**config.mk**
```make
export PLATFORM = asap7
export DESIGN_NAME = arithmetic_unit
export DESIGN_NICKNAME = d
export VERILOG_FILES = /design/src/rtl/arith_unit_pkg.sv /design/src/rtl/arith_unit_mul.sv /design/src/rtl/arithmetic_unit.sv
export SDC_FILE = /design/constraint.sdc
export NUM_CORES = 1
export LEC_CHECK = 0
export ABC_AREA = 1
export BUFFER_PORTS_ARGS = -buffer_cell BUFx4_ASAP7_75t_R
export CAP_MARGIN = 20
export CORE_UTILIZATION = 35
export CORNER = TC
export DETAILED_ROUTE_END_ITERATION = 7
export GPL_TIMING_DRIVEN = 0
export PLACE_DENSITY_LB_ADDON = 0.08
export SLEW_MARGIN = 20
export SYNTH_ARGS = -nofsm -noshare
export SYNTH_HDL_FRONTEND = slang
export SYNTH_SLANG_ARGS = --single-unit
```
**constraint.sdc**
```tcl
# times in ps, capacitances in fF
create_clock -name clk -period 470 [get_ports clk]
set_clock_uncertainty 5 [all_clocks]
set_input_delay 0 -clock clk [delete_from_list [all_inputs] [get_ports clk]]
set_output_delay 0 -clock clk [all_outputs]
set_load 5 [all_outputs]
```
**src/rtl/arith_unit_pkg.sv**
```systemverilog
// Shared op codes and width helper for the arithmetic_unit ALU slice.
package arith_unit_pkg;

  typedef enum logic [1:0] {
    OP_ADD = 2'b00,
    OP_SUB = 2'b01,
    OP_MUL = 2'b10,
    OP_INV = 2'b11
  } op_e;

  // Result is double width so a full product never truncates.
  function automatic int result_width(input int width);
    return 2 * width;
  endfunction

endpackage

```
**src/rtl/arith_unit_mul.sv**
```systemverilog
// Combinational WIDTH x WIDTH -> 2*WIDTH unsigned multiplier, kept separate for a later DSP/pipelined swap.
module arith_unit_mul
  import arith_unit_pkg::*;
#(
  parameter int WIDTH = 8
) (
  input  logic [WIDTH-1:0]                i_a,
  input  logic [WIDTH-1:0]                i_b,
  output logic [result_width(WIDTH)-1:0]  o_prod
);

  logic [result_width(WIDTH)-1:0] w_a_ext;
  logic [result_width(WIDTH)-1:0] w_b_ext;

  assign w_a_ext = {{WIDTH{1'b0}}, i_a};
  assign w_b_ext = {{WIDTH{1'b0}}, i_b};
  assign o_prod  = w_a_ext * w_b_ext;

endmodule

```
**src/rtl/arithmetic_unit.sv**
```systemverilog
// Registered add/sub/mul ALU slice, 1-cycle latency, 2*WIDTH result.
// Define ARITH_UNIT_ERR_EN to add the err output flagging invalid op codes.
module arithmetic_unit
  import arith_unit_pkg::*;
#(
  parameter int WIDTH = 8
) (
  input  logic                            clk,
  input  logic                            rst,
  input  logic                            in_valid,
  input  logic [WIDTH-1:0]                a,
  input  logic [WIDTH-1:0]                b,
  input  logic [1:0]                      op,
  output logic                            out_valid,
`ifdef ARITH_UNIT_ERR_EN
  output logic [result_width(WIDTH)-1:0]  result,
  output logic                            err
`else
  output logic [result_width(WIDTH)-1:0]  result
`endif
);

  localparam int RW = result_width(WIDTH);

  logic [RW-1:0] w_a_ext;
  logic [RW-1:0] w_b_ext;
  logic [RW-1:0] w_sum;
  logic [RW-1:0] w_diff;
  logic [RW-1:0] w_prod;
  logic [RW-1:0] w_next;
  op_e           w_op;

  logic [RW-1:0] r_result;
  logic          r_valid;

  assign w_op    = op_e'(op);
  assign w_a_ext = {{WIDTH{1'b0}}, a};
  assign w_b_ext = {{WIDTH{1'b0}}, b};
  // Modulo 2^RW arithmetic: a borrow on sub fills the upper bits with ones.
  assign w_sum   = w_a_ext + w_b_ext;
  assign w_diff  = w_a_ext - w_b_ext;

  arith_unit_mul #(
    .WIDTH (WIDTH)
  ) u_mul (
    .i_a    (a),
    .i_b    (b),
    .o_prod (w_prod)
  );

  always_comb begin
    // NOTE: default assigned first so every path drives w_next and no latch is inferred.
    w_next = '0;
    case (w_op)
      OP_ADD:  w_next = w_sum;
      OP_SUB:  w_next = w_diff;
      OP_MUL:  w_next = w_prod;
      OP_INV:  w_next = '0;
      default: w_next = '0;
    endcase
  end

  // NOTE: non-blocking assignments in clocked blocks so all registers update from pre-edge values.
  always_ff @(posedge clk or posedge rst) begin
    if (rst) begin
      r_result <= '0;
      r_valid  <= 1'b0;
    end else begin
      r_valid <= in_valid;
      if (in_valid) begin
        r_result <= w_next;
      end
    end
  end

  assign result    = r_result;
  assign out_valid = r_valid;

`ifdef ARITH_UNIT_ERR_EN
  logic r_err;

  always_ff @(posedge clk or posedge rst) begin
    if (rst) begin
      r_err <= 1'b0;
    end else if (in_valid) begin
      r_err <= (w_op == OP_INV);
    end
  end

  assign err = r_err;
`endif

endmodule

```
==> results of run 1 <==
==> metal layers <==
layer,wire length [µm],up-vias,global-route usage
M1,-,1424,-
M3,533,93,0.144
M2,442,2097,0.163
M7,0,-,0
M4,40,26,0.00526
M5,23,0,0.0131
M6,0,0,0
==> cell families after synthesis <==
logic type | Yosys count | share of synthesized area
flip-flops | 17 | 0.126
AND/OR/NAND/NOR | 165 | 0.302
buffers and inverters | 121 | 0.125
other | 1 | 0.000853
adder cells (fa/ha/maj) | 45 | 0.178
XOR/XNOR | 31 | 0.0982
AO/OA/AOI/OAI | 76 | 0.170
==> Yosys cell counts, drive strengths merged <==
cell type and instances:
XOR2 25, AND3 5, OA21 8, OR2 4, AOI22 11, TIEHI 1, AO21 13, DFFASRHQN 17
XNOR2 6, OA22 1, NOR3 1, AOI21 25, NAND3 5, INV 102, AND2 45, OR3 12
NAND2 55, AO22 1, FA 44, MAJ 1, NOR2 38, BUF 19, AO32 2, OA211 5
OAI21 10
==> worst max-delay path: cells and delay by family <==
| family | cells | cell delay [ps] |
|---|---|---|
| xor gates and xnor gates | 1 | 36 |
| AOI/OAI and AO/OA | 3 | 55 |
| and+or+nand+nor | 5 | 81 |
| buffers and inverters | 5 | 96 |
| adders and majority gates | 4 | 227 |
==> where the power goes <==
group          total [µW]  leakage, µW  switching [µW]  internal [µW]
registers            53.0      0.00303            5.22           47.8
clock network        26.4     0.000426            12.8           13.6
logic                 406       0.0420             215            191
total                 486       0.0455             233            252
==> path summary, 6_finish.rpt <==
| check | end | slack (ps) | cells after the start |
|---|---|---|---|
| max | result[13] | -3 | 18 |
| min | result[1] | 2 | 5 |
| max reg2reg | result[7] | 346 | 3 |
| min reg2reg | result[11] | 54 | 1 |
| max in group asynchronous | result[3] | 419 | 4 |
| min in group asynchronous | result[9] | 15 | 4 |
==> per-stage QoR <==
stage / instances / power, µW / utilization / TNS (ps)
2_1_floorplan: 472 / 363 / - / -168
5_1_grt: 628 / 509 / 0.438 / -135
4_1_cts: 621 / 473 / 0.433 / -4.51
3_3_place_gp: 591 / 409 / 0.414 / -826
6_report: 628 / 486 / 0.438 / -5.97
3_5_place_dp: 591 / 411 / 0.414 / -853
==> registers in the layout, indices dropped and copies added (netlist names) <==
register   cells
result        16
out_valid      1
==> final cells by class <==
type,count,area share
plain buffers,10,0.0244
clock buffers,4,0.00605
inverters,102,0.0715
multi-input cells,317,0.625
flip-flops and latches,17,0.103
well taps,88,0.0410
tie cells,17,0.0119
repair buffers,73,0.117
==> repair_timing <==
item	CTS	global route
hold buffers	13	0
hold endpoints to repair	30	0
resized for setup	25	1
setup buffers	22	7
setup endpoints to repair	9	5
pin swaps	33	15
==> summary.txt, run 1 <==
Outcome
  • Status: complete, but fails checks
  • Failing checks: negative setup slack

Timing
  • Fmax: 2110 MHz
  • Worst hold slack: 1.75 ps
  • RSZ-0062 raised after global routing: yes
  • Tmin final: 473 ps
  • Relative slew slack: 0.581
  • Fin. max-slew vios: 0
  • Slew of the pin with the lowest slew margin: 134 ps
  • Finish-stage setup viols: 3
  • Crit share post-route: 1.01
  • Final hold vios: 0
  • Final worst setup slack: -3.45 ps

Clock tree
  • Clock root buffer: BUFx4
  • Skew-Pair Late Insertion Delay: 50 ps
  • Reg clk slew, reported paths: 19 ps
  • H-tree levels: 1
  • Clk sinks: 17
  • CTS Buf Count: 3
  • Bufs on Longest Clock Path: 2
  • CTS tree: done

Placement
  • Gpl congestion: 0.522
  • Place WS: -112 ps
  • Buffers added on ports: 31
  • Hpwl dp: 891 µm
  • Placed cell area: 59.2 µm²

Floorplan
  • Core Footprint: 143 µm²
  • Rows: 44
  • Boundary pin count: 38
  • Die area: 199 µm²
  • Initial core utilization: 0.358
  • Chip width: 14.1 µm
  • Die H: 14.1 µm

Worst hold path
  • Hold crit path type: in2reg
  • Hold Startpoint: b[0]

Final layout
  • Fillers: 830
  • Multi-input logic area: 39.1 µm²
  • Fin area: 62.6 µm²
  • Final #Nets: 606
  • Inserted Diodes: 0
  • Area Growth Syn to Fin: 22.2%
  • Commonest non-fill, non-tap cells in the layout: INVx1 (101), FAx1 (44), NAND2x1 (43)
  • Ratio of cells with drive above 1 in the final layout: 0.356
  • Most common cell after layout, fill and taps aside: INVx1
  • Register area: 6.44 µm²

Critical path
  • Crit start category: input pin
  • Crit path DAT: 501 ps
  • CP Capture Type: flip-flop
  • Crit path top cell by count: FAx1
  • Critical Path RT: 498 ps
  • Crit path cell chain: BUFx12f > BUFx12f > NAND2x2 > FAx1 > FAx1 > INVx1 > FAx1 > INVx1 > FAx1 > BUFx3 > XNOR2x2 > NOR2x2 > NAND3x1 > AOI21x1 > AOI21x1 > OR2x2 > NAND2x1 > AOI21x1
  • CP max-delay cell: FAx1
  • Crit. Startpoint: a[5]
  • Reg-to-Reg Start: result[7]
  • Slowest cell delay on critical path: 67 ps
  • Crit Path Max Fanout: 5
  • Crit Path Class: in2reg

Yosys
  • Avg Inst Size Synth: 0.112 µm²
  • Syn Inst Count: 456
  • Main area contributors after synthesis: FAx1 (18%), DFFASRHQNx1 (13%), INVx1 (8.6%)
  • Yosys reg bits: 17
  • Synth area leader: FAx1
  • Sequential area share after synthesis: 0.126
  • Post-synth top area share: 0.175
  • YS warnings: 1
  • Distinct cells, synth: 33
  • Cell area after synthesis: 51.2 µm²

Detailed routing
  • Residual DRC count: 0
  • Total number of vias: 3640
  • Total Routed Length: 1.04 mm
  • Detailed Route Iter0 Violations: 52
  • WL/cell: 1.66 µm
  • DRT antenna net count: 0
  • Router iterations before antenna repair: 2
  • Vias per cell: 5.80

Global routing
  • Gr usage total: 0.0679
  • Number of global-route vias before repair: 3666
  • Largest net degree at the start of global routing: 18
  • GRT overflow: 0
  • First-pass GRT wire length: 1.74 mm

Power and ir drop
  • LEAKAGE: 0.0455 µW
  • Pwr dens: 7760 nW/µm²
  • Peak VDD IR: 1.78 mV

Job
  • Maxcap violations: 0
No activity file was read; power rests on OpenSTA's default activity.
==> run 2, diff against run 1 <==
- HOLD_SLACK_MARGIN: default -> 2.0
==> run 2 against run 1 <==
The run still ends with negative setup slack unresolved; wire length about the same; largest cell class unchanged; count of clock-buffer cells in the layout unchanged; first-iteration DRC count shrank 15%; via count increased by 0.80%; non-clock buffer count grew 3; critical endpoint unchanged.
==> summary.txt, run 2 (synthesis results as in run 1) <==
Placement
  • Hpwl dp: 891 µm
  • Gpl congestion: 0.522
  • Buffers added on ports: 31
  • Place WS: -112 ps

Power and ir drop
  • Reg power frac: 0.109
  • LEAKAGE: 0.0456 µW
  • Power share of the clock group: 0.054
  • Combinational fraction of design power: 0.837
  • Pwr dens: 7730 nW/µm²
  • Peak VDD IR: 1.78 mV
  • Int Pwr: 252 µW
  • Psw: 233 µW
  • Switching Fraction: 0.480

Critical path
  • Crit start category: input pin
  • CP Capture Type: flip-flop
  • Crit Path Class: in2reg
  • Reg2Reg Depth: 3
  • Critical Path RT: 497 ps
  • Crit Path Max Fanout: 5
  • Crit path DAT: 501 ps

Clock tree
  • Skew-Pair Late Insertion Delay: 50 ps
  • Reg clk slew, reported paths: 19 ps
  • Clk sinks: 17
  • CTS tree: done
  • CTS Buf Count: 3
  • Bufs on Longest Clock Path: 2
  • H-tree levels: 1
  • Clock root buffer: BUFx4

Final layout
  • Area Growth Syn to Fin: 22.6%
  • Register area: 6.44 µm²
  • Most common cell after layout, fill and taps aside: INVx1
  • Final #Nets: 609
  • Inserted Diodes: 0
  • Fillers: 828
  • Ratio of cells with drive above 1 in the final layout: 0.359
  • Max reg flops: 16
  • Commonest non-fill, non-tap cells in the layout: INVx1 (101), FAx1 (44), NAND2x1 (43)
  • Multi-input logic area: 39.1 µm²

Timing
  • Tmin final: 474 ps
  • Slew of the pin with the lowest slew margin: 135 ps
  • Relative slew slack: 0.578
  • Final worst setup slack: -3.62 ps
  • Worst hold slack: 4.58 ps
  • Final hold vios: 0
  • Fin. max-slew vios: 0
  • Fmax: 2110 MHz
  • Crit share post-route: 1.01
  • RSZ-0062 raised after global routing: yes
  • Finish-stage setup viols: 3
  • Post-route setup TNS: -6.18 ps

Detailed routing
  • Residual DRC count: 0
  • DRT antenna net count: 0
  • Total number of vias: 3669
  • Vias per cell: 5.81
  • WL/cell: 1.65 µm
  • Total Routed Length: 1.04 mm
  • Detailed Route Iter0 Violations: 44
  • Router iterations before antenna repair: 2

Floorplan
  • Die H: 14.1 µm
  • Boundary pin count: 38
  • Die area: 199 µm²
  • Rows: 44
  • Core Footprint: 143 µm²
  • Chip width: 14.1 µm
  • Initial core utilization: 0.358

Global routing
  • Gr usage total: 0.0680
  • GRT overflow: 0
  • Number of global-route vias before repair: 3689
  • First-pass GRT wire length: 1.75 mm
  • Largest net degree at the start of global routing: 18

Job
  • Maxcap violations: 0

Worst hold path
  • Hold depth: 5
  • Hold crit path type: in2reg

Outcome
  • Failing checks: negative setup slack
  • Status: complete, but fails checks
-- run 2: cell types whose count changed in the layout (fill, tap and decap cells not counted), sizes merged --
cell,previous run,this run
BUF,87,90
-- run 2: power by group through the flow --
| stage | Clock, µW | Sequential [µW] | Combinational (µW) |
|---|---|---|---|
| after floorplan | 0 | 53.3 | 310 |
| after global placement | 0 | 54.1 | 355 |
| after detailed placement | 0 | 54.0 | 357 |
| after CTS | 26.9 | 53.2 | 394 |
| after global routing | 28.1 | 53.6 | 427 |
| final | 26.4 | 53.0 | 406 |
-- run 2: repair_timing --
action | in CTS | in global routing
pin swaps | 33 | 16
hold buffers | 18 | 0
hold endpoints to repair | 32 | 0
setup buffers | 22 | 5
resized for setup | 25 | 1
setup endpoints to repair | 9 | 5
-- run 2: path summary, 6_finish.rpt --
kind,start,slack (ps),end
worst max-delay path,a[5],-4,result[13]
worst max register to register,result[0],339,result[0]
min in group asynchronous,rst,15,result[9]
max in group asynchronous,rst,419,result[14]
worst min register to register,result[11],54,result[11]
worst min-delay path,b[2],5,result[2]
-- run 2: worst max-delay path: stages --
cell and delay (ps):
BUFx12f 14, BUFx12f 17, NAND2x2 12, FAx1 67, FAx1 56, INVx1 20
FAx1 40, INVx1 19, FAx1 64, BUFx3 27, XNOR2x2 36, NOR2x2 16
NAND3x1 18, AOI21x1 21, AOI21x1 23, OR2x2 26, NAND2x1 9, AOI21x1 12
-- run 2: metal layers --
metal	vias to the layer above	wire length, µm	GRT usage
M7	-	0	0
M6	0	0	0
M5	0	23	0.0131
M4	26	37	0.00526
M3	95	536	0.145
M2	2118	444	0.162
M1	1430	-	-
-- run 2: area by class of cell --
| type | count | share of cell area |
|---|---|---|
| clock buffer | 4 | 0.00603 |
| sequential | 17 | 0.103 |
| buffer | 10 | 0.0244 |
| timing repair buffer | 76 | 0.120 |
| tie | 17 | 0.0118 |
| multi-input combinational | 317 | 0.623 |
| inverter | 102 | 0.0712 |
| tap | 88 | 0.0408 |
-- run 2: through the flow --
stage | util | std cells | total power (µW) | cell area [µm²]
after floorplan | - | 472 | 363 | 53.5
after global routing | 0.439 | 631 | 509 | 62.8
after global placement | 0.414 | 591 | 409 | 59.2
after CTS | 0.436 | 626 | 474 | 62.3
after detailed placement | 0.414 | 591 | 411 | 59.2
final | 0.439 | 631 | 486 | 62.8
==> run 3, diff against run 2 <==
- BUFFER_PORTS_ARGS: -buffer_cell BUFx4_ASAP7_75t_R -> default
- DONT_BUFFER_PORTS: default -> 1
- PLACE_DENSITY: default -> 0.6
- PLACE_DENSITY_LB_ADDON: 0.08 -> default
- clock period: 470 -> 415 ps (I/O delays scaled with it)
==> run 3 against run 2 <==
The flow finishes with violations (negative hold slack, negative setup slack); non-clock buffer count increased by 9; global-route usage decreased by 0.53 points; count of clock-buffer cells in the layout unchanged; sequential share of layout area decreased by 0.21 points.
==> summary.txt, run 3 (synthesis results as in run 1) <==
Final layout
  • Area Growth Syn to Fin: 25.1%
  • Inserted Diodes: 0
  • Most common cell after layout, fill and taps aside: INVx1
  • Final Core Density: 0.448
  • Ratio of cells with drive above 1 in the final layout: 0.373
  • Final #Nets: 618
  • Fillers: 769
  • Commonest non-fill, non-tap cells in the layout: INVx1 (100), FAx1 (44), NAND2x1 (42)
  • Fin area: 64.1 µm²
  • Max reg flops: 16

Critical path
  • CP max-delay cell: FAx1
  • Crit start category: input pin
  • Crit Path Max Fanout: 8
  • Crit path max-delay family: adder cells
  • Crit path top cell by count: AOI21x1
  • Crit Path Class: in2reg
  • Reg-to-Reg Start: result[0]
  • Critical Path RT: 442 ps
  • Slowest cell delay on critical path: 54 ps
  • Crit path buf inv count: 4
  • Crit path DAT: 477 ps
  • Crit path cell chain: BUFx12f > AND2x4 > XOR2x2 > AO32x1 > FAx1 > INVx1 > FAx1 > INVx1 > FAx1 > BUFx3 > XNOR2x2 > AOI21x1 > NAND3x1 > AOI21x1 > AOI21x1 > OR2x2 > NAND2x1 > AOI21x1
  • Crit. Startpoint: b[6]
  • CP Capture Type: flip-flop

Clock tree
  • CTS Buf Count: 3
  • H-tree levels: 1
  • CTS tree: done
  • Reg clk slew, reported paths: 19 ps
  • Skew-Pair Late Insertion Delay: 49 ps
  • Bufs on Longest Clock Path: 2
  • Clk sinks: 17
  • Clock root buffer: BUFx4

Floorplan
  • Die area: 199 µm²
  • Chip width: 14.1 µm
  • Boundary pin count: 38
  • Rows: 44
  • Die H: 14.1 µm
  • Core Footprint: 143 µm²
  • Initial core utilization: 0.358

Detailed routing
  • Router iterations before antenna repair: 3
  • Residual DRC count: 0
  • Total Routed Length: 998 µm
  • DRT antenna net count: 0
  • Detailed Route Iter0 Violations: 56
  • Wire length on M4: 62 µm
  • Vias per cell: 5.72
  • WL/cell: 1.56 µm
  • M3 routed WL: 545 µm
  • M2 WL: 359 µm
  • Total number of vias: 3659

Timing
  • Slew of the pin with the lowest slew margin: 113 ps
  • Finish-stage setup viols: 10
  • Crit share post-route: 1.08
  • Final worst setup slack: -35.1 ps
  • Tmin final: 450 ps
  • Fin. max-slew vios: 0
  • Relative slew slack: 0.646
  • Final hold vios: 1
  • Fmax: 2220 MHz
  • RSZ-0062 raised after global routing: yes
  • Worst hold slack: -2.13 ps

Power and ir drop
  • Combinational fraction of design power: 0.835
  • Int Pwr: 282 µW
  • Peak VDD IR: 1.75 mV
  • Psw: 260 µW
  • Power share of the clock group: 0.054
  • Pwr dens: 8450 nW/µm²
  • Switching Fraction: 0.479
  • Reg power frac: 0.111
  • LEAKAGE: 0.0479 µW

Placement
  • Hpwl dp: 822 µm
  • Gpl congestion: 0.562
  • Placed cell area: 56.8 µm²
  • Buffers added on ports: 0

Worst hold path
  • Hold crit path type: in2reg
  • Hold Startpoint: a[5]

Job
  • Maxcap violations: 0

Global routing
  • Number of global-route vias before repair: 3608
  • GRT overflow: 0
  • First-pass GRT wire length: 1.64 mm
  • Gr usage total: 0.0627
  • Largest net degree at the start of global routing: 18

Outcome
  • Status: complete, but fails checks
  • Failing checks: negative hold slack, negative setup slack
==> run 3: layout make-up <==
cell class,count,area [µm²],area share
inverter,102,4.49,0.0700
buffer,19,3.86,0.0603
timing repair buffer,76,6.25,0.0975
multi-input combinational,317,39.4,0.614
sequential,17,6.44,0.101
clock buffer,4,0.379,0.00591
tap,88,2.57,0.0400
tie,17,0.744,0.0116
==> run 3: metal layers <==
layer	share of wire	vias to the layer above	track usage
M1	-	1450	-
M2	0.36	2053	0.136
M3	0.55	125	0.141
M4	0.062	31	0.0103
M5	0.030	0	0.0131
M6	0	0	0
M7	0	-	0
==> run 3: worst reg2reg max path, stage by stage (launching register included) <==
cell	delay, ps
DFFASRHQNx1	56
INVx1	32
AO22x1	35
BUFx2	18
==> run 3: what timing repair did <==
action	CTS	global route
hold endpoints to repair	34	10
resized for setup	4	7
gates cloned	1	1
hold buffers	27	8
setup buffers	25	16
endpoints found under the setup margin	10	11
pin swaps	38	39
==> run 3: through the flow <==
stage	power, µW	std cells	setup slack (ps)	setup TNS [ps]
CTS	523	617	-36.8	-215
global route	566	640	-54.8	-404
global placement	438	560	-130	-1057
detailed placement	441	560	-134	-1088
floorplan	413	472	-96.3	-683
finish	542	640	-35.1	-201
==> run 3: path summary, 6_finish.rpt <==
path / end / slack (ps) / cells past startpoint
max: result[13] / -35 / 18
min: result[5] / -2 / 5
max reg2reg: result[0] / 255 / 3
min reg2reg: result[5] / 55 / 1
max in group asynchronous: result[8] / 373 / 5
min in group asynchronous: result[1] / 6 / 5
==> run 3: power by group through the flow <==
| stage | registers, µW | logic, µW | clock network, µW |
|---|---|---|---|
| 3_3_place_gp | 61.3 | 377 | 0 |
| 2_1_floorplan | 60.4 | 353 | 0 |
| 3_5_place_dp | 61.3 | 380 | 0 |
| 6_report | 60.1 | 453 | 29.1 |
| 4_1_cts | 60.2 | 433 | 29.6 |
| 5_1_grt | 60.7 | 475 | 31.1 |
